[src/rtl/exec_sequencer_pkg.sv]
// Shared definitions for the fetch/decode/execute sequencer:
// opcodes, instruction fields, FSM states and flag bit indices.
package exec_sequencer_pkg;

   localparam int OPC_MSB  = 11;
   localparam int OPC_LSB  = 8;
   localparam int OPND_MSB = 7;

   localparam int FLAG_Z  = 0;
   localparam int FLAG_CY = 1;
   localparam int FLAG_OV = 2;
   localparam int FLAG_P  = 3;
   localparam int FLAG_S  = 4;

   typedef enum logic [3:0] {
      OP_NOP = 4'd0,
      OP_NOT = 4'd1,
      OP_XOR = 4'd2,
      OP_OR  = 4'd3,
      OP_AND = 4'd4,
      OP_SUB = 4'd5,
      OP_ADD = 4'd6,
      OP_RR  = 4'd7,
      OP_RL  = 4'd8,
      OP_DEC = 4'd9,
      OP_INC = 4'd10,
      OP_LDI = 4'd11,
      OP_LDA = 4'd12,
      OP_STA = 4'd13,
      OP_JMP = 4'd14,
      OP_JZ  = 4'd15
   } opcode_e;

   typedef enum logic [1:0] {
      IDLE    = 2'd0,
      FETCH   = 2'd1,
      DECODE  = 2'd2,
      EXECUTE = 2'd3
   } state_e;

   // Opcodes 1..10 are computed by the ALU and write acc back.
   function automatic logic is_alu_op(input logic [3:0] op);
      return (op >= 4'd1) && (op <= 4'd10);
   endfunction

endpackage

[src/rtl/seq_flag_reg.sv]
// Flag register with per-opcode update mask:
// z/p/s on every ALU op, cy on ADD only, ov on ADD and SUB.
module seq_flag_reg
   import exec_sequencer_pkg::*;
(
   input  logic       clk,
   input  logic       rst_n,
   input  logic       en_i,
   input  logic [3:0] opc_i,
   input  logic       z_i,
   input  logic       cy_i,
   input  logic       ov_i,
   input  logic       p_i,
   input  logic       s_i,
   output logic [4:0] flags_o
);

   logic [4:0] flags_q;
   logic [4:0] flags_d;

   // Merge live ALU flags into the held set according to the opcode.
   always_comb begin
      flags_d = flags_q;
      if (en_i && is_alu_op(opc_i)) begin
         flags_d[FLAG_Z] = z_i;
         flags_d[FLAG_P] = p_i;
         flags_d[FLAG_S] = s_i;
         if (opc_i == OP_ADD) begin
            flags_d[FLAG_CY] = cy_i;
         end
         if ((opc_i == OP_ADD) || (opc_i == OP_SUB)) begin
            flags_d[FLAG_OV] = ov_i;
         end
      end
   end

   // Flag state register.
   always_ff @(posedge clk or negedge rst_n) begin
      if (!rst_n) begin
         flags_q <= '0;
      end else begin
         flags_q <= flags_d;
      end
   end

   assign flags_o = flags_q;

endmodule

[src/rtl/exec_sequencer.sv]
// Three-cycle fetch/decode/execute control stage in front of the 8-bit ALU.
// Optional build macro SINGLE_STEP_EN adds a step input for single-stepping from IDLE.
module exec_sequencer
   import exec_sequencer_pkg::*;
#(
   parameter int PC_W  = 8,
   parameter int RF_AW = 3,
   parameter int IW    = 12
) (
   input  logic             clk,
   input  logic             rst_n,
   input  logic             run,
`ifdef SINGLE_STEP_EN
   input  logic             step,
`endif
   output logic             busy,
   output logic [PC_W-1:0]  pm_addr,
   output logic             pm_re,
   input  logic [IW-1:0]    pm_rdata,
   output logic [RF_AW-1:0] rf_addr,
   input  logic [7:0]       rf_rdata,
   output logic             rf_we,
   output logic [7:0]       rf_wdata,
   output logic [3:0]       alu_instr,
   output logic [7:0]       alu_acc,
   output logic [7:0]       alu_opnd,
   input  logic [7:0]       alu_result,
   input  logic             alu_z,
   input  logic             alu_cy,
   input  logic             alu_ov,
   input  logic             alu_p,
   input  logic             alu_s,
   output logic [7:0]       acc,
   output logic [4:0]       flags,
   output logic [PC_W-1:0]  pc
);

   state_e          state_q, state_d;
   logic [PC_W-1:0] pc_q, pc_d;
   logic [IW-1:0]   ir_q, ir_d;
   logic [7:0]      acc_q, acc_d;

   logic [3:0]      opc;
   logic [7:0]      opnd;
   logic [PC_W-1:0] jmp_tgt;
   logic            is_exec;
   logic            go;
   logic [4:0]      flags_w;

   assign opc     = ir_q[OPC_MSB:OPC_LSB];
   assign opnd    = ir_q[OPND_MSB:0];
   assign jmp_tgt = PC_W'(opnd);
   assign is_exec = (state_q == EXECUTE);

`ifdef SINGLE_STEP_EN
   assign go = run | step;
`else
   assign go = run;
`endif

   // Next-state and datapath updates; writes land at the closing edge of EXECUTE.
   always_comb begin
      state_d = state_q;
      pc_d    = pc_q;
      ir_d    = ir_q;
      acc_d   = acc_q;
      unique case (state_q)
         IDLE: begin
            if (go) begin
               state_d = FETCH;
            end
         end
         FETCH: begin
            state_d = DECODE;
         end
         DECODE: begin
            ir_d    = pm_rdata;
            pc_d    = pc_q + PC_W'(1);
            state_d = EXECUTE;
         end
         EXECUTE: begin
            state_d = run ? FETCH : IDLE;
            unique case (1'b1)
               is_alu_op(opc):    acc_d = alu_result;
               (opc == OP_LDI):   acc_d = opnd;
               (opc == OP_LDA):   acc_d = rf_rdata;
               (opc == OP_JMP):   pc_d  = jmp_tgt;
               (opc == OP_JZ): begin
                  if (flags_w[FLAG_Z]) begin
                     pc_d = jmp_tgt;
                  end
               end
               default: ;
            endcase
         end
         default: begin
            state_d = IDLE;
         end
      endcase
   end

   // Architectural state registers.
   always_ff @(posedge clk or negedge rst_n) begin
      if (!rst_n) begin
         state_q <= IDLE;
         pc_q    <= '0;
         ir_q    <= '0;
         acc_q   <= '0;
      end else begin
         state_q <= state_d;
         pc_q    <= pc_d;
         ir_q    <= ir_d;
         acc_q   <= acc_d;
      end
   end

   seq_flag_reg u_flags (
      .clk     (clk),
      .rst_n   (rst_n),
      .en_i    (is_exec),
      .opc_i   (opc),
      .z_i     (alu_z),
      .cy_i    (alu_cy),
      .ov_i    (alu_ov),
      .p_i     (alu_p),
      .s_i     (alu_s),
      .flags_o (flags_w)
   );

   assign busy      = (state_q != IDLE);
   assign pm_addr   = pc_q;
   assign pm_re     = (state_q == FETCH);
   assign rf_addr   = ir_q[RF_AW-1:0];
   assign rf_we     = is_exec && (opc == OP_STA);
   assign rf_wdata  = acc_q;
   assign alu_instr = is_exec ? opc : OP_NOP;
   assign alu_acc   = acc_q;
   assign alu_opnd  = rf_rdata;
   assign acc       = acc_q;
   assign flags     = flags_w;
   assign pc        = pc_q;

endmodule

[config.mk]
export PLATFORM = ihp-sg13g2
export DESIGN_NAME = exec_sequencer
export DESIGN_NICKNAME = d
export VERILOG_FILES = /design/src/rtl/exec_sequencer_pkg.sv /design/src/rtl/seq_flag_reg.sv /design/src/rtl/exec_sequencer.sv
export SDC_FILE = /design/constraint.sdc
export NUM_CORES = 1
export LEC_CHECK = 0
export BUFFER_PORTS_ARGS = -buffer_cell sg13g2_buf_1
export CORE_MARGIN = 35
export CORE_UTILIZATION = 49
export CTS_CLUSTER_DIAMETER = 40
export CTS_CLUSTER_SIZE = 4
export DETAILED_ROUTE_END_ITERATION = 12
export PLACE_DENSITY = 0.82
export SYNTH_ARGS = -nofsm -noshare
export SYNTH_HDL_FRONTEND = slang
export SYNTH_SLANG_ARGS = --single-unit
[constraint.sdc]
create_clock -name clk -period 1.4 [get_ports clk]
set_input_delay 0.14 -clock clk [delete_from_list [all_inputs] [get_ports clk]]
set_output_delay 0.14 -clock clk [all_outputs]
set_load 0.05 [all_outputs]
# == Word-level counts from Yosys, hierarchy flattened ==
# Cells that the tools add are included.
# W data, S select, Z words.
# classes
order_cmp,2
n_eq_ne,13
n_addsub,1
n_reduce_logical,12
multipliers,0
n_bitwise,0
div,0
shifts,0
muxes,8
# op_table
op,n
$pmux W8 S2,2
$pmux W8 S3,1
$eq A4 B4 Y1 const B,5
$add A8 B1 Y8 const B,1
$eq A4 B3 Y1 const B,2
$mux W8,1
$pmux W2 S4,1
$reduce_and A2 Y1,3
$eq A2 B2 Y1 const B,2
$ge A4 B1 Y1 const B,1
$le A4 B4 Y1 const B,1
$mux W4,1
$reduce_bool A2 Y1,2
$logic_and A1 B1 Y1,3
$ne A3 B1 Y1 const B,1
$ne A3 B2 Y1 const B,1
$reduce_and A3 Y1,1
$reduce_bool A3 Y1,1
$eq A2 B1 Y1 const B,1
$logic_not A2 Y1,1
$mux W2,1
$ne A2 B2 Y1 const B,1
$logic_or A1 B1 Y1,1
$mux W1,1
# totals
in_bits,36
latchBits,0
regBits,35
word_cells,43
rom_bits,0
out_inout_bits,63
ramBits,0
n_memories,0

# == Longest topological paths before layout ==
# Gate-level depths: netlist of run 1.
# depth
word_depth,4
depth_mapped,8
ltp_nobuf,4

# == By module ==
# From an unflattened synthesis of run 1, not the netlist that was laid out.
# unflattened
hier_cells,219
area_unflattened_um2,3634.1
# by_module_without_submodules
mod,cells_per_inst,n_inst,area_per_inst_um2,seq_area_each_um2
exec_sequencer,199,1,3202.3,1469.7
seq_flag_reg,20,1,431.8,244.9

# == Worst setup path before layout of run 1 ==
# OpenSTA, ideal clock, no wires.
# synth_path
path_type,reg2out
startpoint,register state_q[1]
endpoint,output rf_we
setup_slack_ns,0.273
n_path_buf,1
path_stages_with_launch,6
t_arrival_ns,0.987
cell_sequence,dfrbpq_1 -> buf_4 -> and2_1 -> nand2_1 -> inv_1 -> and4_1
# synth_via
elab_chain_len,2
# synth_rtl
element,line_no,text
start: declaration,exec_sequencer.sv:38,"state_e state_q, state_d;"
start signal: assignment,exec_sequencer.sv:110,state_q <= state_d;
$eq A2 B2 Y1,exec_sequencer.sv:53,assign is_exec = (state_q == EXECUTE);
$logic_and A1 B1 Y1,exec_sequencer.sv:134,assign rf_we = is_exec && (opc == OP_STA);
end: declaration,exec_sequencer.sv:22,"output logic rf_we,"
# No other way between the ends.

# == Worst setup path after layout of run 1 ==
# layout_path
startpoint,register state_q[0]
endpoint,output rf_we
# The elaborated chain is that of the path after synthesis.

==> summary.json, run 1 <==
{
  "status": {"value": "finished, final reports clean"},
  "ys_top_cells_by_area": {"value": "dfrbpq_1 (47%), mux2_1 (7.4%), buf_1 (7.1%)"},
  "wl_per_cell": {"value": 32.5, "unit": "um"},
  "synth-seq-cells": {"value": 35},
  "die_area": {"value": 24500, "unit": "um2"},
  "skew": {"value": 7.77, "unit": "ps"},
  "synth_area_per_cell": {"value": 16.6, "unit": "um2"},
  "max-slew-margin-rel": {"value": 84.1, "unit": "%"},
  "floorplan.initialDensity": {"value": 51.0, "unit": "%"},
  "final_net_count": {"value": 337},
  "highest_clock_rate": {"value": 793, "unit": "MHz"},
  "die-height": {"value": 157, "unit": "um"},
  "critPathKind": {"value": "flop to primary output"},
  "largest_net_degree_at_the_start_of_global_routing": {"value": 9},
  "num-fill-cells": {"value": 394},
  "synth.cell_area": {"value": 3670, "unit": "um2"},
  "timing.critical_path.to_type": {"value": "primary output"},
  "final-setup-viol-count": {"value": 0},
  "cts.reportedPaths.clkPinSlew": {"value": 40, "unit": "ps"},
  "final-instance-count-excl-fill": {"value": 304},
  "endpoint_required_time_on_the_critical_path": {"value": 1260, "unit": "ps"},
  "register_area_share_after_synthesis": {"value": 46.8, "unit": "%"},
  "crit_path_max_fanout": {"value": 8},
  "hpwl": {"value": 8410, "unit": "um"},
  "postSynthCellCount": {"value": 221},
  "antenna_found_initial": {"value": 0},
  "floorplan.tapcells": {"value": 0},
  "drt_pre_antenna_iters": {"value": 4},
  "static-leakage-power": {"value": 206, "unit": "nW"},
  "global_route_wire_length_before_repair": {"value": 13800, "unit": "um"},
  "wl_metal3": {"value": 4040, "unit": "um"},
  "vias_per_cell": {"value": 5.72},
  "cp_slowest_stage_delay": {"value": 270, "unit": "ps"},
  "critical-path-slowest-cell": {"value": "dfrbpq_1"},
  "cap_viol_max_count": {"value": 0},
  "post-route-drc-count": {"value": 0},
  "ir_drop": {"value": 17900, "unit": "uV"},
  "grt_usage": {"value": 5.37, "unit": "%"},
  "metal2_resource_use_gr": {"value": 14.2, "unit": "%"},
  "hold_viol": {"value": 0},
  "synth_top_cell_by_area": {"value": "dfrbpq_1"},
  "gp_routability_congestion": {"value": 0.576},
  "cts.htree.levels": {"value": 3},
  "antenna_fix_cells": {"value": 0},
  "global_routing_s_busiest_layer": {"value": "Metal2"},
  "wl_metal4": {"value": 211, "unit": "um"},
  "totalNegativeSetupSlack": {"value": 0, "unit": "ps"},
  "crit_arrival": {"value": 1120, "unit": "ps"},
  "worst_skew_pair.late_latency": {"value": 230, "unit": "ps"},
  "clock-root-buffer": {"value": "buf_4"},
  "number_of_instances_in_the_placed_design": {"value": 290},
  "fanout_violations": {"value": 0},
  "place.port_buffers": {"value": 98},
  "routed_wl": {"value": 9900, "unit": "um"},
  "synth_warn": {"value": 1},
  "grtUsagemetal4": {"value": 0, "unit": "%"},
  "cts-resized-gates": {"value": 0},
  "timing.final.crit_period": {"value": 1260, "unit": "ps"},
  "die_w": {"value": 157, "unit": "um"},
  "final_min_period_over_clock_period": {"value": 90.1, "unit": "%"},
  "layout-drive-gt1-share": {"value": 6.25, "unit": "%"},
  "cellPowerDensity": {"value": 1380, "unit": "nW/um2"},
  "synth_cell_type_count": {"value": 31},
  "crit_path_start_kind": {"value": "flop"},
  "clock-sinks": {"value": 35},
  "netlist.area_leader.share": {"value": 46.8, "unit": "%"},
  "tritoncts": {"value": "built"},
  "path_type_of_the_worst_min_delay_path": {"value": "input port to flop"},
  "grt_setup_unrepaired": {"value": "no"},
  "synthToLayoutAreaGrowth": {"value": 14.7, "unit": "%"},
  "total_global_routing_overflow": {"value": 0},
  "clk_path_buf_depth": {"value": 2},
  "routed-via-count": {"value": 1739},
  "top_level_ports": {"value": 99},
  "cts_setup_buffers": {"value": 0},
  "synth_nets": {"value": 257},
  "grt_pass1_vias": {"value": 1797},
  "wirelength_metal2": {"value": 5640, "unit": "um"},
  "cts_buffers": {"value": 9},
  "std_cell_rows": {"value": 22},
  "final-max-slew-violation-count": {"value": 0},
  "first_iteration_detailed_routing_drc_count": {"value": 139},
  "cts_hold_buf": {"value": 0},
  "tightest_slew": {"value": 400, "unit": "ps"},
  "grt.metal3_usage": {"value": 8.01, "unit": "%"},
  "antenna_left": {"value": 0},
  "placeableCoreArea": {"value": 7190, "unit": "um2"},
  "cp_cell_sequence": {"value": "and2_1 -> nand2_1 -> inv_1 -> and4_1 -> buf_2"}
}
logic make-up (layout without fill, tap and decap cells):
family	after synthesis	count (layout)	share of synthesized area, %
AO/OA/AOI/OAI	49	49	14.0
XOR/XNOR	1	1	0.396
buffers and inverters	56	139	14.5
flip-flops	35	35	46.8
multiplexers	15	15	7.42
AND/OR/NAND/NOR	65	65	16.8
metrics by stage:
step           power [mW]  hold WS (ps)  setup slack [ps]  util [%]  instance area, um2
2_1_floorplan        4.82           236               273         -                3670
3_3_place_gp         5.27           305               266      56.3                4050
3_5_place_dp         5.35           310               212      56.3                4050
4_1_cts              5.84          73.3              55.2      58.5                4200
5_1_grt              6.09          77.2              9.87      58.6                4210
6_report             5.79          82.6               139      58.6                4210
cells in the final DEF, fill, tap and decap left out, types with 3 or more instances in the layout:
| cell | instances |
|---|---|
| buf_1 | 116 |
| dfrbpq_1 | 35 |
| o21ai_1 | 17 |
| a21oi_1 | 16 |
| mux2_1 | 15 |
| inv_1 | 11 |
| nor2_1 | 10 |
| nand2_1 | 9 |
| and3_1 | 9 |
| a221oi_1 | 9 |
| buf_4 | 9 |
| and2_1 | 6 |
| nand2b_1 | 5 |
| nand3_1 | 5 |
| or2_1 | 4 |
| a22oi_1 | 4 |
| nor2b_1 | 3 |
| nand4_1 | 3 |
| nor2_2 | 3 |
worst max-delay path: cells and delay by family (launching register included):
| kind | cells | cell delay [ps] |
|---|---|---|
| buf+inv | 2 | 210 |
| simple gates | 3 | 420 |
| flops | 1 | 270 |
final cells by class:
type                       count  area (um2)  share of cell area (%)
sequential                    35        1710                    40.8
multi-input combinational    130        1420                    33.7
timing repair buffer         119         884                    21.0
clock buffer                   9         131                    3.10
inverter                       6        32.7                   0.776
clock inverter                 5        27.2                   0.647
flip-flops by register name (all words and copies together) (netlist names):
name and flops:
u_flags.flags_o 5, pc 8, ir_q 12, acc 8, state_q 2
power by group:
group | internal [mW] | switching, mW
Sequential | 2.03 | 0.344
Clock | 0.246 | 0.243
Combinational | 0.821 | 2.10
Total | 3.10 | 2.69
synthesized netlist by cell type:
master / instances
a21o_1: 1
a21oi_1: 16
a21oi_2: 2
a221oi_1: 9
a22oi_1: 4
and2_1: 6
and3_1: 9
and4_1: 1
buf_1: 36
buf_16: 1
buf_2: 4
buf_4: 6
buf_8: 3
dfrbpq_1: 35
inv_1: 6
mux2_1: 15
nand2_1: 9
nand2_2: 1
nand2b_1: 5
nand3_1: 5
nand3b_1: 1
nand4_1: 3
nor2_1: 10
nor2_2: 3
nor2b_1: 3
nor2b_2: 1
nor3_1: 2
nor4_1: 2
o21ai_1: 17
or2_1: 4
xnor2_1: 1
final timing paths:
kind                                                   to  slack [ps]  cells past startpoint                      startpoint
setup / recovery                                    rf_we         140                      5          state_q[0]$_DFFE_PN0P_
hold / removal                        ir_q[9]$_DFFE_PN0P_          80                      3                     pm_rdata[9]
setup reg to reg                        pc[7]$_DFFE_PN0P_         180                      5             ir_q[9]$_DFFE_PN0P_
hold reg to reg            u_flags.flags_o[2]$_DFFE_PN0P_         320                      1  u_flags.flags_o[2]$_DFFE_PN0P_
max in group asynchronous  u_flags.flags_o[1]$_DFFE_PN0P_         860                      2                           rst_n
min in group asynchronous               pc[6]$_DFFE_PN0P_         250                      1                           rst_n
routing by layer:
layer   part of all wire [%]  vias up
Metal5                     0        -
Metal4                   2.1        0
Metal3                    41       38
Metal2                    57      775
Metal1                     -      926
Power figures use the tool's default switching activity.
==> run 2: changes to the inputs <==
--- a/config.mk
+++ b/config.mk
@@ -6,12 +6,13 @@
 export NUM_CORES = 1
 export LEC_CHECK = 0
 export BUFFER_PORTS_ARGS = -buffer_cell sg13g2_buf_1
+export CELL_PAD_IN_SITES_DETAIL_PLACEMENT = 1
+export CELL_PAD_IN_SITES_GLOBAL_PLACEMENT = 1
 export CORE_MARGIN = 35
-export CORE_UTILIZATION = 49
-export CTS_CLUSTER_DIAMETER = 40
+export CORE_UTILIZATION = 37
 export CTS_CLUSTER_SIZE = 4
 export DETAILED_ROUTE_END_ITERATION = 12
-export PLACE_DENSITY = 0.82
+export PLACE_DENSITY_LB_ADDON = 0.1
 export SYNTH_ARGS = -nofsm -noshare
 export SYNTH_HDL_FRONTEND = slang
 export SYNTH_SLANG_ARGS = --single-unit
==> run 2 against run 1 <==
Final cell count is the same. Sequential power about the same. Core utilization down 14 points. Clock-buffer cell count is the same. Wire length rose by 6.3%. Hold slack worse by 18 ps. Die area rose by 17%. Clock skew down 3.1 ps. Flip-flop and latch count stayed put. Final area grew 0.43%. Global-route usage down 0.45 points.
==> summary.json, run 2 (synthesized netlist as in run 1, its figures left out) <==
{
  "status": {"value": "finished, final reports clean"},
  "ir_drop": {"value": 8560, "unit": "uV", "change": "-52%"},
  "cellPowerDensity": {"value": 1370, "unit": "nW/um2", "change": "-0.57%"},
  "skew": {"value": 4.63, "unit": "ps", "change": "-3.13 ps"},
  "cp_slowest_stage_delay": {"value": 270, "unit": "ps", "change": "about the same"},
  "global_route_wire_length_before_repair": {"value": 15100, "unit": "um", "change": "+9.1%"},
  "hold_viol": {"value": 0, "change": "unchanged"},
  "drt_pre_antenna_iters": {"value": 4, "change": "unchanged"},
  "cts_setup_buffers": {"value": 0, "change": "unchanged"},
  "cts_hold_buf": {"value": 0, "change": "unchanged"},
  "cp_num_buf_inv": {"value": 2, "change": "unchanged"},
  "cts.htree.levels": {"value": 3, "change": "unchanged"},
  "seq_power_share": {"value": 40.8, "unit": "%", "change": "-0.3 points"},
  "report.power.total": {"value": 5.78, "unit": "mW", "change": "-0.14%"},
  "routed_wl": {"value": 10500, "unit": "um", "change": "+6.3%"},
  "endpoint_required_time_on_the_critical_path": {"value": 1260, "unit": "ps", "change": "about the same"},
  "final-setup-viol-count": {"value": 0, "change": "unchanged"},
  "die_area": {"value": 28700, "unit": "um2", "change": "+17%"},
  "worstRegToRegCells": {"value": 5, "change": "unchanged"},
  "max_ffs_per_register": {"value": 12, "change": "unchanged"},
  "grt_usage": {"value": 4.92, "unit": "%", "change": "-0.45 points"},
  "critical_r2r_launch": {"value": "ir_q[8]$_DFFE_PN0P_"},
  "antenna_fix_cells": {"value": 0, "change": "unchanged"},
  "grt_pass1_vias": {"value": 1891, "change": "+5.2%"},
  "cts_buffers": {"value": 9, "change": "unchanged"},
  "seqCellArea": {"value": 1710, "unit": "um2", "change": "unchanged"},
  "worst_skew_pair.late_latency": {"value": 230, "unit": "ps", "change": "about the same"},
  "first_iteration_detailed_routing_drc_count": {"value": 59, "change": "-58%"},
  "final_common_cell": {"value": "buf_1"},
  "tritoncts": {"value": "built"},
  "internal_power": {"value": 3.10, "unit": "mW", "change": "+0.13%"},
  "floorplan.initialDensity": {"value": 39.1, "unit": "%", "change": "-12 points"},
  "placeableCoreArea": {"value": 9390, "unit": "um2", "change": "+31%"},
  "clock_power_share": {"value": 8.7, "unit": "%", "change": "+0.3 points"},
  "critPathTopFamily": {"value": "simple AND/OR/NAND/NOR gates"},
  "place.port_buffers": {"value": 98, "change": "unchanged"},
  "dp_worst_setup_slack": {"value": 190, "unit": "ps", "change": "-21.2 ps"},
  "final-max-slew-violation-count": {"value": 0, "change": "unchanged"},
  "crit_path_max_fanout": {"value": 8, "change": "unchanged"},
  "fanout_violations": {"value": 0, "change": "unchanged"},
  "post-route-drc-count": {"value": 0, "change": "unchanged"},
  "multi_input_comb_area": {"value": 1420, "unit": "um2", "change": "unchanged"},
  "clk_path_buf_depth": {"value": 2, "change": "unchanged"},
  "routed-via-count": {"value": 1740, "change": "+0.058%"},
  "gp_routability_congestion": {"value": 0.542, "change": "-5.9%"},
  "power.share.switching": {"value": 46.3, "unit": "%", "change": "-0.15 points"},
  "hpwl": {"value": 8810, "unit": "um", "change": "+4.7%"},
  "r2r-end": {"value": "acc[7]$_DFFE_PN0P_"},
  "finalWorstSetupSlack": {"value": 117, "unit": "ps", "change": "-21.5 ps"},
  "antenna_left": {"value": 0, "change": "unchanged"},
  "cap_viol_max_count": {"value": 0, "change": "unchanged"},
  "tightest_slew": {"value": 438, "unit": "ps", "change": "+37.8 ps"},
  "largest_net_degree_at_the_start_of_global_routing": {"value": 9, "change": "unchanged"},
  "launch_instance_of_the_worst_min_delay_path": {"value": "pm_rdata[10]"},
  "die_w": {"value": 170, "unit": "um", "change": "+8.3%"},
  "layout_common_cells": {"value": "buf_1 (114), dfrbpq_1 (35), o21ai_1 (17)"},
  "whs_endpoint": {"value": "ir_q[10]$_DFFE_PN0P_"},
  "worst_case_register_to_register_setup_slack": {"value": 170, "unit": "ps", "change": "about the same"},
  "final_min_period_over_clock_period": {"value": 91.6, "unit": "%", "change": "+1.5 points"},
  "static-leakage-power": {"value": 314, "unit": "nW", "change": "+52%"},
  "comb_power_share": {"value": 50.5, "unit": "%", "change": "about the same"},
  "clock-root-buffer": {"value": "buf_4"},
  "clock-sinks": {"value": 35, "change": "unchanged"},
  "totalNegativeSetupSlack": {"value": 0, "unit": "ps", "change": "unchanged"},
  "path_type_of_the_worst_min_delay_path": {"value": "input port to flop"},
  "cts.reportedPaths.clkPinSlew": {"value": 40, "unit": "ps", "change": "about the same"},
  "whs_path_depth": {"value": 3, "change": "unchanged"},
  "total_global_routing_overflow": {"value": 0, "change": "unchanged"},
  "vias_per_cell": {"value": 5.72, "change": "about the same"},
  "synthToLayoutAreaGrowth": {"value": 15.2, "unit": "%"},
  "wl_per_cell": {"value": 34.6, "unit": "um", "change": "+6.3%"},
  "largest_register": {"value": "ir_q"},
  "antenna_found_initial": {"value": 0, "change": "unchanged"},
  "timing.critical_path.to_type": {"value": "primary output"},
  "cp_cell_sequence": {"value": "and2_1 -> nand2_1 -> inv_1 -> and4_1 -> buf_8"},
  "grt_setup_unrepaired": {"value": "no"},
  "timing.final.crit_period": {"value": 1280, "unit": "ps", "change": "+21.5 ps"},
  "highest_clock_rate": {"value": 780, "unit": "MHz", "change": "-1.7%"},
  "std_cell_rows": {"value": 25, "change": "+14%"},
  "num-fill-cells": {"value": 681, "change": "+73%"},
  "fin_hold_ws": {"value": 64.2, "unit": "ps", "change": "-18.4 ps"},
  "max-slew-margin-rel": {"value": 82.5, "unit": "%", "change": "-1.5 points"},
  "critPathKind": {"value": "flop to primary output"},
  "cts-resized-gates": {"value": 0, "change": "unchanged"},
  "crit_path_start_kind": {"value": "flop"},
  "die-height": {"value": 170, "unit": "um", "change": "+8.3%"},
  "layout-drive-gt1-share": {"value": 6.91, "unit": "%", "change": "+0.66 points"},
  "top_level_ports": {"value": 99, "change": "unchanged"},
  "final_net_count": {"value": 337, "change": "unchanged"},
  "critical-path-slowest-cell": {"value": "dfrbpq_1"},
  "crit_arrival": {"value": 1140, "unit": "ps", "change": "+20 ps"},
  "switching_power": {"value": 2.68, "unit": "mW", "change": "-0.46%"},
  "floorplan.tapcells": {"value": 0, "change": "unchanged"}
}
==> run 2: power groups by stage <==
stage	logic (mW)	clock network (mW)	registers, mW
floorplan	2.10	0	2.72
global placement	2.96	0	2.38
detailed placement	2.99	0	2.39
CTS	3.00	0.517	2.38
global route	3.16	0.555	2.43
finish	2.92	0.501	2.36
==> run 2: tightest hold or removal path, cell delays in order <==
cell and delay (ps):
buf_1 50, nand2_1 30, o21ai_1 40
==> run 2: area by class of cell <==
type,instances,area share (%)
Clock inverter,5,0.644
Multi-Input combinational cell,130,33.6
Timing Repair Buffer,119,21.3
Inverter,6,0.773
Clock buffer,9,3.09
Sequential cell,35,40.6
==> run 2: how the worst max path moves through the flow <==
stage,depth (start not counted),slack [ps],from,to
after floorplan,5,270,state_q[1]$_DFFE_PN0P_,rf_we
after global placement,5,230,ir_q[8]$_DFFE_PN0P_,acc[7]$_DFFE_PN0P_
after detailed placement,5,190,ir_q[8]$_DFFE_PN0P_,acc[7]$_DFFE_PN0P_
after CTS,5,110,state_q[0]$_DFFE_PN0P_,rf_we
after global routing,5,40,state_q[0]$_DFFE_PN0P_,rf_we
final,5,120,state_q[0]$_DFFE_PN0P_,rf_we
==> run 2: per-stage QoR <==
stage,util (%),cells,instance area (um2)
after floorplan,-,221,3670
after global placement,43.3,290,4070
after detailed placement,43.3,290,4070
after CTS,45.0,304,4230
after global routing,45.0,304,4230
final,45.0,304,4230
==> run 2: layer usage <==
metal	GRT usage, %	wire length, um	vias up
Metal4	0	50	0
Metal2	12.5	5940	806
Metal1	-	-	928
Metal5	0	0	-
Metal3	7.65	4540	6
